**src/rtl/rv32i_instr_encoder_if.sv**
```systemverilog
// Request/write-port bundle between a program source and the RV32I instruction encoder.
// The master issues symbolic requests and observes the instruction-memory write port.
interface rv32i_instr_encoder_if #(
   parameter int ADDR_WIDTH = 8
);
   logic                  in_valid;
   logic                  in_ready;
   logic [4:0]            in_op;
   logic [4:0]            in_rd;
   logic [4:0]            in_rs1;
   logic [4:0]            in_rs2;
   logic [31:0]           in_imm;
   logic                  in_last;
   logic                  imem_we;
   logic [ADDR_WIDTH-1:0] imem_addr;
   logic [31:0]           imem_wdata;

   modport master (
      output in_valid, in_op, in_rd, in_rs1, in_rs2, in_imm, in_last,
      input  in_ready, imem_we, imem_addr, imem_wdata
   );

   modport slave (
      input  in_valid, in_op, in_rd, in_rs1, in_rs2, in_imm, in_last,
      output in_ready, imem_we, imem_addr, imem_wdata
   );
endinterface

```
**src/rtl/rv32i_instr_encoder.sv**
```systemverilog
// Assembles symbolic RV32I requests into machine words and streams them into
// instruction memory, one word per two cycles, starting at BASE_ADDR.
module rv32i_instr_encoder #(
   parameter int ADDR_WIDTH = 8,
   parameter int BASE_ADDR  = 0
) (
   input  logic                  clk,
   input  logic                  rst,
   input  logic                  start,
   rv32i_instr_encoder_if.slave  bus,
   output logic                  busy,
   output logic                  done,
   output logic                  err,
   output logic [ADDR_WIDTH:0]   instr_count
);

   localparam logic [ADDR_WIDTH-1:0] BASE_C  = ADDR_WIDTH'(BASE_ADDR);
   localparam logic [ADDR_WIDTH:0]   DEPTH_C = {1'b1, {ADDR_WIDTH{1'b0}}};

   localparam logic [4:0] OP_ADD  = 5'd0,  OP_SUB  = 5'd1,  OP_AND   = 5'd2,  OP_OR   = 5'd3;
   localparam logic [4:0] OP_SLL  = 5'd4,  OP_SRL  = 5'd5,  OP_ADDI  = 5'd6,  OP_ANDI = 5'd7;
   localparam logic [4:0] OP_ORI  = 5'd8,  OP_SLLI = 5'd9,  OP_SRLI  = 5'd10, OP_LW   = 5'd11;
   localparam logic [4:0] OP_SW   = 5'd12, OP_BEQ  = 5'd13, OP_BNE   = 5'd14, OP_LUI  = 5'd15;
   localparam logic [4:0] OP_AUIPC = 5'd16, OP_JAL = 5'd17, OP_JALR  = 5'd18;

   localparam logic [6:0] OPC_R     = 7'b0110011;
   localparam logic [6:0] OPC_I     = 7'b0010011;
   localparam logic [6:0] OPC_LOAD  = 7'b0000011;
   localparam logic [6:0] OPC_STORE = 7'b0100011;
   localparam logic [6:0] OPC_BR    = 7'b1100011;
   localparam logic [6:0] OPC_LUI   = 7'b0110111;
   localparam logic [6:0] OPC_AUIPC = 7'b0010111;
   localparam logic [6:0] OPC_JAL   = 7'b1101111;
   localparam logic [6:0] OPC_JALR  = 7'b1100111;

   typedef enum logic [2:0] {
      S_IDLE,
      S_LOAD,
      S_WRITE,
      S_DONE,
      S_ERROR
   } state_e;

   // Returns {legal, word}; legality folds in both the op range and the immediate range.
   function automatic logic [32:0] f_encode(
      input logic [4:0]  op,
      input logic [4:0]  rd,
      input logic [4:0]  rs1,
      input logic [4:0]  rs2,
      input logic [31:0] imm
   );
      logic [31:0] w;
      logic        ok;
      logic        i_ok;
      logic        sh_ok;
      logic        b_ok;
      logic        j_ok;
      i_ok  = (imm[31:11] == 21'd0) || (imm[31:11] == {21{1'b1}});
      sh_ok = (imm[31:5] == 27'd0);
      b_ok  = ((imm[31:12] == 20'd0) || (imm[31:12] == {20{1'b1}})) && !imm[0];
      j_ok  = ((imm[31:20] == 12'd0) || (imm[31:20] == {12{1'b1}})) && !imm[0];
      w     = 32'd0;
      ok    = 1'b0;
      case (op)
         OP_ADD:   begin w = {7'b0000000, rs2, rs1, 3'b000, rd, OPC_R}; ok = 1'b1; end
         OP_SUB:   begin w = {7'b0100000, rs2, rs1, 3'b000, rd, OPC_R}; ok = 1'b1; end
         OP_AND:   begin w = {7'b0000000, rs2, rs1, 3'b111, rd, OPC_R}; ok = 1'b1; end
         OP_OR:    begin w = {7'b0000000, rs2, rs1, 3'b110, rd, OPC_R}; ok = 1'b1; end
         OP_SLL:   begin w = {7'b0000000, rs2, rs1, 3'b001, rd, OPC_R}; ok = 1'b1; end
         OP_SRL:   begin w = {7'b0000000, rs2, rs1, 3'b101, rd, OPC_R}; ok = 1'b1; end
         OP_ADDI:  begin w = {imm[11:0], rs1, 3'b000, rd, OPC_I}; ok = i_ok; end
         OP_ANDI:  begin w = {imm[11:0], rs1, 3'b111, rd, OPC_I}; ok = i_ok; end
         OP_ORI:   begin w = {imm[11:0], rs1, 3'b110, rd, OPC_I}; ok = i_ok; end
         OP_SLLI:  begin w = {7'b0000000, imm[4:0], rs1, 3'b001, rd, OPC_I}; ok = sh_ok; end
         OP_SRLI:  begin w = {7'b0000000, imm[4:0], rs1, 3'b101, rd, OPC_I}; ok = sh_ok; end
         OP_LW:    begin w = {imm[11:0], rs1, 3'b010, rd, OPC_LOAD}; ok = i_ok; end
         OP_SW:    begin w = {imm[11:5], rs2, rs1, 3'b010, imm[4:0], OPC_STORE}; ok = i_ok; end
         OP_BEQ:   begin
            w  = {imm[12], imm[10:5], rs2, rs1, 3'b000, imm[4:1], imm[11], OPC_BR};
            ok = b_ok;
         end
         OP_BNE:   begin
            w  = {imm[12], imm[10:5], rs2, rs1, 3'b001, imm[4:1], imm[11], OPC_BR};
            ok = b_ok;
         end
         OP_LUI:   begin w = {imm[31:12], rd, OPC_LUI}; ok = 1'b1; end
         OP_AUIPC: begin w = {imm[31:12], rd, OPC_AUIPC}; ok = 1'b1; end
         OP_JAL:   begin
            w  = {imm[20], imm[10:1], imm[11], imm[19:12], rd, OPC_JAL};
            ok = j_ok;
         end
         OP_JALR:  begin w = {imm[11:0], rs1, 3'b000, rd, OPC_JALR}; ok = i_ok; end
         default:  begin w = 32'd0; ok = 1'b0; end
      endcase
      return {ok, w};
   endfunction

   state_e                r_state;
   state_e                w_next;
   logic [ADDR_WIDTH-1:0] r_ptr;
   logic [31:0]           r_wdata;
   logic                  r_last;
   logic [ADDR_WIDTH:0]   r_count;
   logic                  r_done;
   logic                  r_err;

   logic [32:0]           w_enc;
   logic                  w_legal;
   logic                  w_fire;
   logic                  w_full;
   logic                  w_can_start;

   assign w_enc       = f_encode(bus.in_op, bus.in_rd, bus.in_rs1, bus.in_rs2, bus.in_imm);
   assign w_legal     = w_enc[32];
   assign w_fire      = (r_state == S_LOAD) && bus.in_valid;
   assign w_full      = ((r_count + 1'b1) == DEPTH_C);
   assign w_can_start = (r_state == S_IDLE) || (r_state == S_DONE) || (r_state == S_ERROR);

   always_comb begin
      w_next = r_state;
      case (r_state)
         S_IDLE, S_DONE, S_ERROR: if (start) w_next = S_LOAD;
         S_LOAD:                  if (bus.in_valid) w_next = w_legal ? S_WRITE : S_ERROR;
         S_WRITE:                 w_next = (r_last || w_full) ? S_DONE : S_LOAD;
         default:                 w_next = S_IDLE;
      endcase
   end

   always_ff @(posedge clk) begin
      if (rst) begin
         r_state <= S_IDLE;
         r_ptr   <= BASE_C;
         r_wdata <= 32'd0;
         r_last  <= 1'b0;
         r_count <= '0;
         r_done  <= 1'b0;
         r_err   <= 1'b0;
      end else begin
         r_state <= w_next;
         if (w_can_start && start) begin
            r_ptr   <= BASE_C;
            r_count <= '0;
            r_done  <= 1'b0;
            r_err   <= 1'b0;
         end
         if (w_fire) begin
            if (w_legal) begin
               r_wdata <= w_enc[31:0];
               r_last  <= bus.in_last;
            end else begin
               r_err   <= 1'b1;
            end
         end
         // The pointer wraps naturally at DEPTH; the count is one bit wider so it can show DEPTH.
         if (r_state == S_WRITE) begin
            r_ptr   <= r_ptr + 1'b1;
            r_count <= r_count + 1'b1;
            if (r_last || w_full) r_done <= 1'b1;
         end
      end
   end

   assign bus.in_ready   = (r_state == S_LOAD);
   assign bus.imem_we    = (r_state == S_WRITE) && !rst;
   assign bus.imem_addr  = r_ptr;
   assign bus.imem_wdata = r_wdata;
   assign busy           = (r_state == S_LOAD) || (r_state == S_WRITE);
   assign done           = r_done;
   assign err            = r_err;
   assign instr_count    = r_count;

endmodule

```
**src/flat_wrapper.sv**
```systemverilog
// flat-port wrapper written by rule: the top's interface ports become plain ports
module rv32i_instr_encoder_flat 
#(
   parameter int ADDR_WIDTH = 8,
   parameter int BASE_ADDR  = 0
)
  (clk, rst, start, busy, done, err, instr_count, bus_in_valid, bus_in_op, bus_in_rd, bus_in_rs1, bus_in_rs2, bus_in_imm, bus_in_last, bus_in_ready, bus_imem_we, bus_imem_addr, bus_imem_wdata);
  rv32i_instr_encoder_if #(.ADDR_WIDTH(ADDR_WIDTH)) bus_i ();
  input  logic clk;
  input  logic rst;
  input  logic start;
  output logic busy;
  output logic done;
  output logic err;
  output logic [ADDR_WIDTH:0] instr_count;
  input wire logic [$bits(bus_i.in_valid)-1:0] bus_in_valid;
  input wire logic [$bits(bus_i.in_op)-1:0] bus_in_op;
  input wire logic [$bits(bus_i.in_rd)-1:0] bus_in_rd;
  input wire logic [$bits(bus_i.in_rs1)-1:0] bus_in_rs1;
  input wire logic [$bits(bus_i.in_rs2)-1:0] bus_in_rs2;
  input wire logic [$bits(bus_i.in_imm)-1:0] bus_in_imm;
  input wire logic [$bits(bus_i.in_last)-1:0] bus_in_last;
  output wire logic [$bits(bus_i.in_ready)-1:0] bus_in_ready;
  output wire logic [$bits(bus_i.imem_we)-1:0] bus_imem_we;
  output wire logic [$bits(bus_i.imem_addr)-1:0] bus_imem_addr;
  output wire logic [$bits(bus_i.imem_wdata)-1:0] bus_imem_wdata;
  assign bus_i.in_valid = bus_in_valid;
  assign bus_i.in_op = bus_in_op;
  assign bus_i.in_rd = bus_in_rd;
  assign bus_i.in_rs1 = bus_in_rs1;
  assign bus_i.in_rs2 = bus_in_rs2;
  assign bus_i.in_imm = bus_in_imm;
  assign bus_i.in_last = bus_in_last;
  assign bus_in_ready = bus_i.in_ready;
  assign bus_imem_we = bus_i.imem_we;
  assign bus_imem_addr = bus_i.imem_addr;
  assign bus_imem_wdata = bus_i.imem_wdata;
  rv32i_instr_encoder #(.ADDR_WIDTH(ADDR_WIDTH), .BASE_ADDR(BASE_ADDR)) u_core (.clk(clk), .rst(rst), .start(start), .bus(bus_i), .busy(busy), .done(done), .err(err), .instr_count(instr_count));
endmodule
```
**config.mk**
```make
export PLATFORM = asap7
export DESIGN_NAME = rv32i_instr_encoder_flat
export DESIGN_NICKNAME = d
export VERILOG_FILES = /design/src/rtl/rv32i_instr_encoder_if.sv /design/src/rtl/rv32i_instr_encoder.sv /design/src/flat_wrapper.sv
export SDC_FILE = /design/constraint.sdc
export NUM_CORES = 1
export LEC_CHECK = 0
export ABC_AREA = 0
export BUFFER_PORTS_ARGS = -buffer_cell BUFx2_ASAP7_75t_R
export CAP_MARGIN = 20
export CORE_MARGIN = 2
export CORE_UTILIZATION = 50
export CORNER = WC
export CTS_CLUSTER_DIAMETER = 5
export DETAILED_ROUTE_END_ITERATION = 7
export PLACE_DENSITY = 0.77
export SETUP_SLACK_MARGIN = 10.0
export SLEW_MARGIN = 20
export SYNTH_ARGS = -nofsm -noshare
export SYNTH_HDL_FRONTEND = slang
export SYNTH_SLANG_ARGS = --single-unit
```
**constraint.sdc**
```tcl
# times in ps, capacitances in fF
create_clock -name clk -period 540 [get_ports clk]
set_clock_uncertainty 10 [all_clocks]
set_input_delay 27 -clock clk [delete_from_list [all_inputs] [get_ports clk]]
set_output_delay 27 -clock clk [all_outputs]
set_load 2 [all_outputs]
```
==> results of run 1 <==
power by group:
group	leakage (nW)	internal (mW)	switching, mW
registers	137	0.0980	0.00258
logic	705	0.0288	0.0320
clock network	12.1	0.0156	0.0309
total	854	0.142	0.0655
worst register-to-register path: stages, from the launching register on:
cell and delay (ps):
DFFHQNx1 115, OR5x1 91, OR2x2 55, OR3x1 56
OR3x1 55, OA21x2 35, OAI21x1 13, OA211x2 40
final timing paths:
| path | to | slack [ps] |
|---|---|---|
| setup / recovery | busy | 33 |
| hold reg to reg | u_core.bus.imem_wdata[1] | 73 |
| hold / removal | u_core.bus.imem_wdata[17] | 7 |
| setup reg to reg | u_core.r_state[1] | 50 |
registers in the layout (all words and copies together), names as in the netlist:
signal                 flops
u_core.bus.imem_wdata     31
u_core.err                 1
u_core.instr_count         9
u_core.bus.imem_addr       8
u_core.r_last              1
u_core.done                1
u_core.r_state             3
placed cells by master (no fill, tap or decap), types with 2 or more instances in the layout:
master	count
AND2x2	13
AND3x1	10
AND3x2	10
AND4x1	7
AO21x1	30
AO221x1	11
AO222x2	5
AO22x1	5
AO32x1	13
AOI21x1	17
BUFx2	179
DFFHQNx1	54
INVx1	66
INVx3	2
NAND2x1	55
NOR2x1	12
NOR3x1	2
OA211x2	21
OA21x2	15
OAI21x1	6
OAI22x1	2
OR2x2	9
OR3x1	29
OR4x1	10
metal layers:
metal,wire length [um],GRT usage
M2,463,0.164
M3,651,0.162
M4,185,0.0387
M5,79,0.0295
M6,0,0
M7,0,0
metrics by stage:
stage	utilization	std cells
floorplan	-	456
global placement	0.595	613
detailed placement	0.595	613
CTS	0.631	661
global route	0.636	668
finish	0.636	668
final cells by class:
class                           count  share of cell area
Clock buffer                        6             0.00886
Clock inverter                      2             0.00295
Inverter                           67              0.0461
Multi-Input combinational cell    289               0.462
Sequential cell                    54               0.245
Tap cell                           74              0.0336
Timing Repair Buffer              176               0.201
logic make-up (layout without fill, tap and decap cells):
logic type / after synthesis / after routing / synth area share
AND/OR/NAND/NOR: 158 / 158 / 0.277
flip-flops: 54 / 54 / 0.303
AO/OA/AOI/OAI: 129 / 129 / 0.287
XOR/XNOR: 2 / 2 / 0.00616
buffers and inverters: 113 / 251 / 0.128
what timing repair did:
action                                  CTS  global route
endpoints found under the setup margin    0             0
hold buffers                             40             7
endpoints found under the hold margin    26             5
setup buffers                             0             0
==> metrics.md, run 1 <==
| Metric | Value |
|---|---|
| Yosys top cell by area | DFFHQNx1 |
| Asr flop ratio synth | 0 |
| MaxCap Viol Count | 0 |
| Cell-by-cell trace of the critical path | BUFx2 > INVx1 > AND3x1 > BUFx2 > OR2x2 > BUFx2 |
| Most numerous cell in the Yosys netlist | INVx1 |
| Total CTS buffers | 5 |
| Tmin final | 507 ps |
| R2R Path Start | u_core.instr_count[2] |
| Post_cts resized | 0 |
| FMAX | 1970 MHz |
| Tot Pwr | 209 uW |
| RePlAce Congestion | 0.570 |
| Max incr delay on CP | 96 ps |
| Sequential element share of the synthesized area | 0.303 |
| Hold Crit Class | in2reg |
| Critical path buffer and inverter count | 4 |
| Syn avg cell area | 0.114 um2 |
| Remaining antenna violation count | 0 |
| Register bit total from synthesis | 54 |
| Max Slew Vio Count | 0 |
| CTS H-Tree Depth | 2 |
| Setup-failing EPs final | 0 |
| Clk buf depth | 2 |
| Reg2Reg Depth | 7 |
| Share of cells above drive strength 1 | 0.441 |
| Final setup margin | 33.1 ps |
| Post-Syn Instances | 456 |
| Worst path required time | 503 ps |
| DP Area | 60.0 um2 |
| DR vias/cell | 7.02 |
| Cell Rows | 37 |
| Gr usage total | 0.0808 |
| Largest net degree at the start of global routing | 27 |
| GRT overflow | 0 |
| First DRT Iteration DRCs | 157 |
| Area Growth Syn to Fin | 23.3% |
| Pwr dens | 3250 nW/um2 |
| Register area | 15.7 um2 |
| Initial core utilization | 0.516 |
| Top FF cell, synth | DFFHQNx1 |
| Post-synth top area share | 0.303 |
| Worst hold slack | 7.50 ps |
| Synth cell types | 34 |
| Clk Latency, worst-skew pair | 91 ps |
| Slew margin rel. | 0.374 |
| CP max-delay cell | DFFHQNx1 |
| Yosys Warn Count | 1 |
| Critical path's top delay family | buffers and inverters |
| Fillers | 567 |
| Period utilization | 0.939 |
| Cell mode on critical path | BUFx2 |
| Final non-filler cell area | 64.2 um2 |
| Post-Route Setup TNS | 0 ps |
| Detailed placement HPWL | 1090 um |
| Avg WL per Cell | 2.06 um |
| Crit path DAT | 470 ps |
| Die Y | 14.2 um |
| DRC | 0 |
| Chip Width | 14.2 um |
| Static leakage | 854 nW |
| Crit path capture type | output port |
| CP max FO | 15 |
| Diode count | 0 |
| RSZ-0062 raised after global routing | false |
| Post-synth top cells | 66 x INVx1, 55 x NAND2x1, 54 x DFFHQNx1 |
| Multi-input gate area | 29.6 um2 |
| Final WL | 1380 um |
| Final Hold Viols | 0 |
| WHS Path Cells | 4 |
| Fin nets | 650 |
| First-pass iteration count of the detailed router | 4 |
| Vias | 4,691 |
| Mapped Nets | 513 |
| I/O Buffers | 110 |
| Slew at the pin closest to its max-slew limit | 200 ps |
| Area contributors post-synth | DFFHQNx1 30%, NAND2x1 9.2%, INVx1 5.5%, AO21x1 5.0%, OR3x1 4.9% |
| HP Start | bus_in_imm[17] |
| Num ports | 111 |
| Startpoint types | flip-flop |
| Crit. path cell count | 6 |
| Outcome | completed |
| Worst IR Drop VDD | 1.47 mV |
| Clk sinks | 54 |
| Die ar. | 202 um2 |
| Worst setup path start | u_core.r_state[1] |
| Netlist Area Pre-Place | 52.0 um2 |
| Core area | 101 um2 |
| Clock Pin Slew Worst Setup and Hold Paths | 78 ps |
| Critical path class | reg2out |
| First-pass GRT wire length | 2130 um |
| Vias in the first global route | 4,363 |
| Root buf cell | BUFx2 |
| Setup WS pre-CTS | 29.7 ps |
| TritonCTS clock tree | built |
No activity file was read; power rests on OpenSTA's default activity.
==> run 2, diff against run 1 <==
--- a/config.mk
+++ b/config.mk
@@ -13,7 +13,8 @@
 export CORNER = WC
 export CTS_CLUSTER_DIAMETER = 5
 export DETAILED_ROUTE_END_ITERATION = 7
-export PLACE_DENSITY = 0.77
+export HOLD_SLACK_MARGIN = 8.0
+export PLACE_DENSITY = 0.87
 export SETUP_SLACK_MARGIN = 10.0
 export SLEW_MARGIN = 20
 export SYNTH_ARGS = -nofsm -noshare
==> run 2 against run 1 <==
Against the previous run: non-clock buffer count grew 15; sequential share of layout area shrank 0.56 points; total power grew 5.9%; utilization grew 1.5 points; register-to-register slack lost 12 ps; global-route usage shrank 0.057 points; worst setup slack gained 4.9 ps; first-iteration DRC count shrank 12%; fmax grew 0.97%; clock-buffer cell count grew 1; largest cell class unchanged.
==> metrics.md, run 2 (synthesis results as in run 1) <==
| Metric | Value |
|---|---|
| Tot Pwr | 221 uW |
| Startpoint types | flip-flop |
| Sw frac | 0.299 |
| Total CTS buffers | 5 |
| Detailed placement HPWL | 1060 um |
| Cell Rows | 37 |
| Worst path required time | 602 ps |
| Worst IR Drop VDD | 1.96 mV |
| Post-route insts no fill | 683 |
| Worst hold slack | 14.3 ps |
| Chip Width | 14.2 um |
| Max reg flops | 31 |
| Commonest non-fill, non-tap cells in the layout | 192 x BUFx2, 66 x INVx1, 55 x NAND2x1 |
| DR vias/cell | 7.16 |
| Setup-failing EPs final | 0 |
| Max incr delay on CP | 101 ps |
| Final Hold Viols | 0 |
| Critical path buffer and inverter count | 4 |
| Slew margin rel. | 0.386 |
| Core area | 101 um2 |
| HP Start | bus_in_last |
| Max Slew Vio Count | 0 |
| Tmin final | 502 ps |
| Num ports | 111 |
| Crit path DAT | 564 ps |
| Period utilization | 0.930 |
| Combinational Power Share | 0.287 |
| I/O Buffers | 110 |
| Critical path's top delay family | buffers and inverters |
| Switching power | 66.2 uW |
| Final non-filler cell area | 65.7 um2 |
| CP max-delay cell | DFFHQNx1 |
| CP max FO | 14 |
| Slew at the pin closest to its max-slew limit | 197 ps |
| First-pass iteration count of the detailed router | 4 |
| DP Area | 59.8 um2 |
| Hold Crit Class | in2reg |
| RSZ-0062 raised after global routing | false |
| Fin nets | 665 |
| Remaining antenna violation count | 0 |
| Final WL | 1370 um |
| Clock power share | 0.258 |
| Vias | 4,890 |
| Cell-by-cell trace of the critical path | INVx1 > AND3x1 > NAND2x1 > AO31x2 > BUFx6f > AO221x1 > BUFx2 > AND3x2 > BUFx2 |
| Static leakage | 888 nW |
| CTS H-Tree Depth | 2 |
| Vias in the first global route | 4,463 |
| Seq pwr share | 0.455 |
| Placed insts | 609 |
| Worst setup path start | u_core.r_state[0] |
| Crit path capture type | flip-flop |
| R2R Path Start | u_core.r_state[0] |
| Clk Latency, worst-skew pair | 91 ps |
| Die Y | 14.2 um |
| FMAX | 1990 MHz |
| RePlAce Congestion | 0.560 |
| Outcome | completed |
| MaxCap Viol Count | 0 |
| Clock Pin Slew Worst Setup and Hold Paths | 80 ps |
| Most common cell after layout, fill and taps aside | BUFx2 |
| Final Util | 0.651 |
| Clk sinks | 54 |
| Post-Route Setup TNS | 0 ps |
| Largest net degree at the start of global routing | 34 |
| Diode count | 0 |
| Initial core utilization | 0.516 |
| Pwr dens | 3370 nW/um2 |
| Die ar. | 202 um2 |
| Clk buf depth | 2 |
| Gr usage total | 0.0802 |
| Critical path class | reg2reg |
| Area Growth Syn to Fin | 26.2% |
| Root buf cell | BUFx2 |
| Final setup margin | 38.0 ps |
| GRT overflow | 0 |
| DRC | 0 |
| First DRT Iteration DRCs | 138 |
| Cell mode on critical path | BUFx2 |
| Avg WL per Cell | 2.01 um |
| Int Power | 154 uW |
| First-pass GRT wire length | 2140 um |
| Setup WS pre-CTS | 41.7 ps |
| Fillers | 494 |
| TritonCTS clock tree | built |
| Share of cells above drive strength 1 | 0.455 |
[run 2: changes by cell type in the layout (fill, tap and decap cells not counted), sizes merged]
cell  previous run  this run
BUF            182       198
INV             69        68
[run 2: timing repair]
action,CTS,global route
setup buffers,0,1
gates resized for setup,0,1
endpoints found under the setup margin,0,6
hold buffers,62,3
hold endpoints to repair,31,3
[run 2: final timing paths]
path                            depth (start not counted)                   endpoint  slack [ps]
worst max register to register                          9  u_core.bus.imem_wdata[18]          38
worst max-delay path                                    9  u_core.bus.imem_wdata[18]          38
worst min register to register                          1   u_core.bus.imem_wdata[1]          71
worst min-delay path                                    4              u_core.r_last          14
[run 2: tightest hold or removal path, stage by stage]
cell and delay, ps:
BUFx2 24, BUFx2 27, BUFx2 26, OA211x2 46
[run 2: metal layers]
layer / part of all wire / routed length [um] / vias to the layer above / GRT usage
M1: - / - / 1872 / -
M2: 0.33 / 449 / 2533 / 0.165
M3: 0.47 / 641 / 423 / 0.164
M4: 0.17 / 236 / 60 / 0.0459
M5: 0.033 / 46 / 2 / 0.0152
M6: 0 / 0 / 0 / 0
M7: 0 / 0 / - / 0
[run 2: final cells by class]
| class | count | area (um2) | area share |
|---|---|---|---|
| flip-flops and latches | 54 | 15.7 | 0.240 |
| clock buffers | 7 | 0.919 | 0.0140 |
| well taps | 74 | 2.16 | 0.0329 |
| clock inverters | 1 | 0.117 | 0.00178 |
| inverters | 67 | 2.96 | 0.0451 |
| repair buffers | 191 | 14.1 | 0.215 |
| multi-input cells | 289 | 29.6 | 0.451 |
[run 2: power by group through the flow]
stage,sequential [mW],clock (mW),combinational [mW]
final,0.101,0.0570,0.0635
after global routing,0.101,0.0599,0.0664
after CTS,0.101,0.0573,0.0621
after detailed placement,0.105,0,0.0562
after global placement,0.105,0,0.0554
after floorplan,0.104,0,0.0428
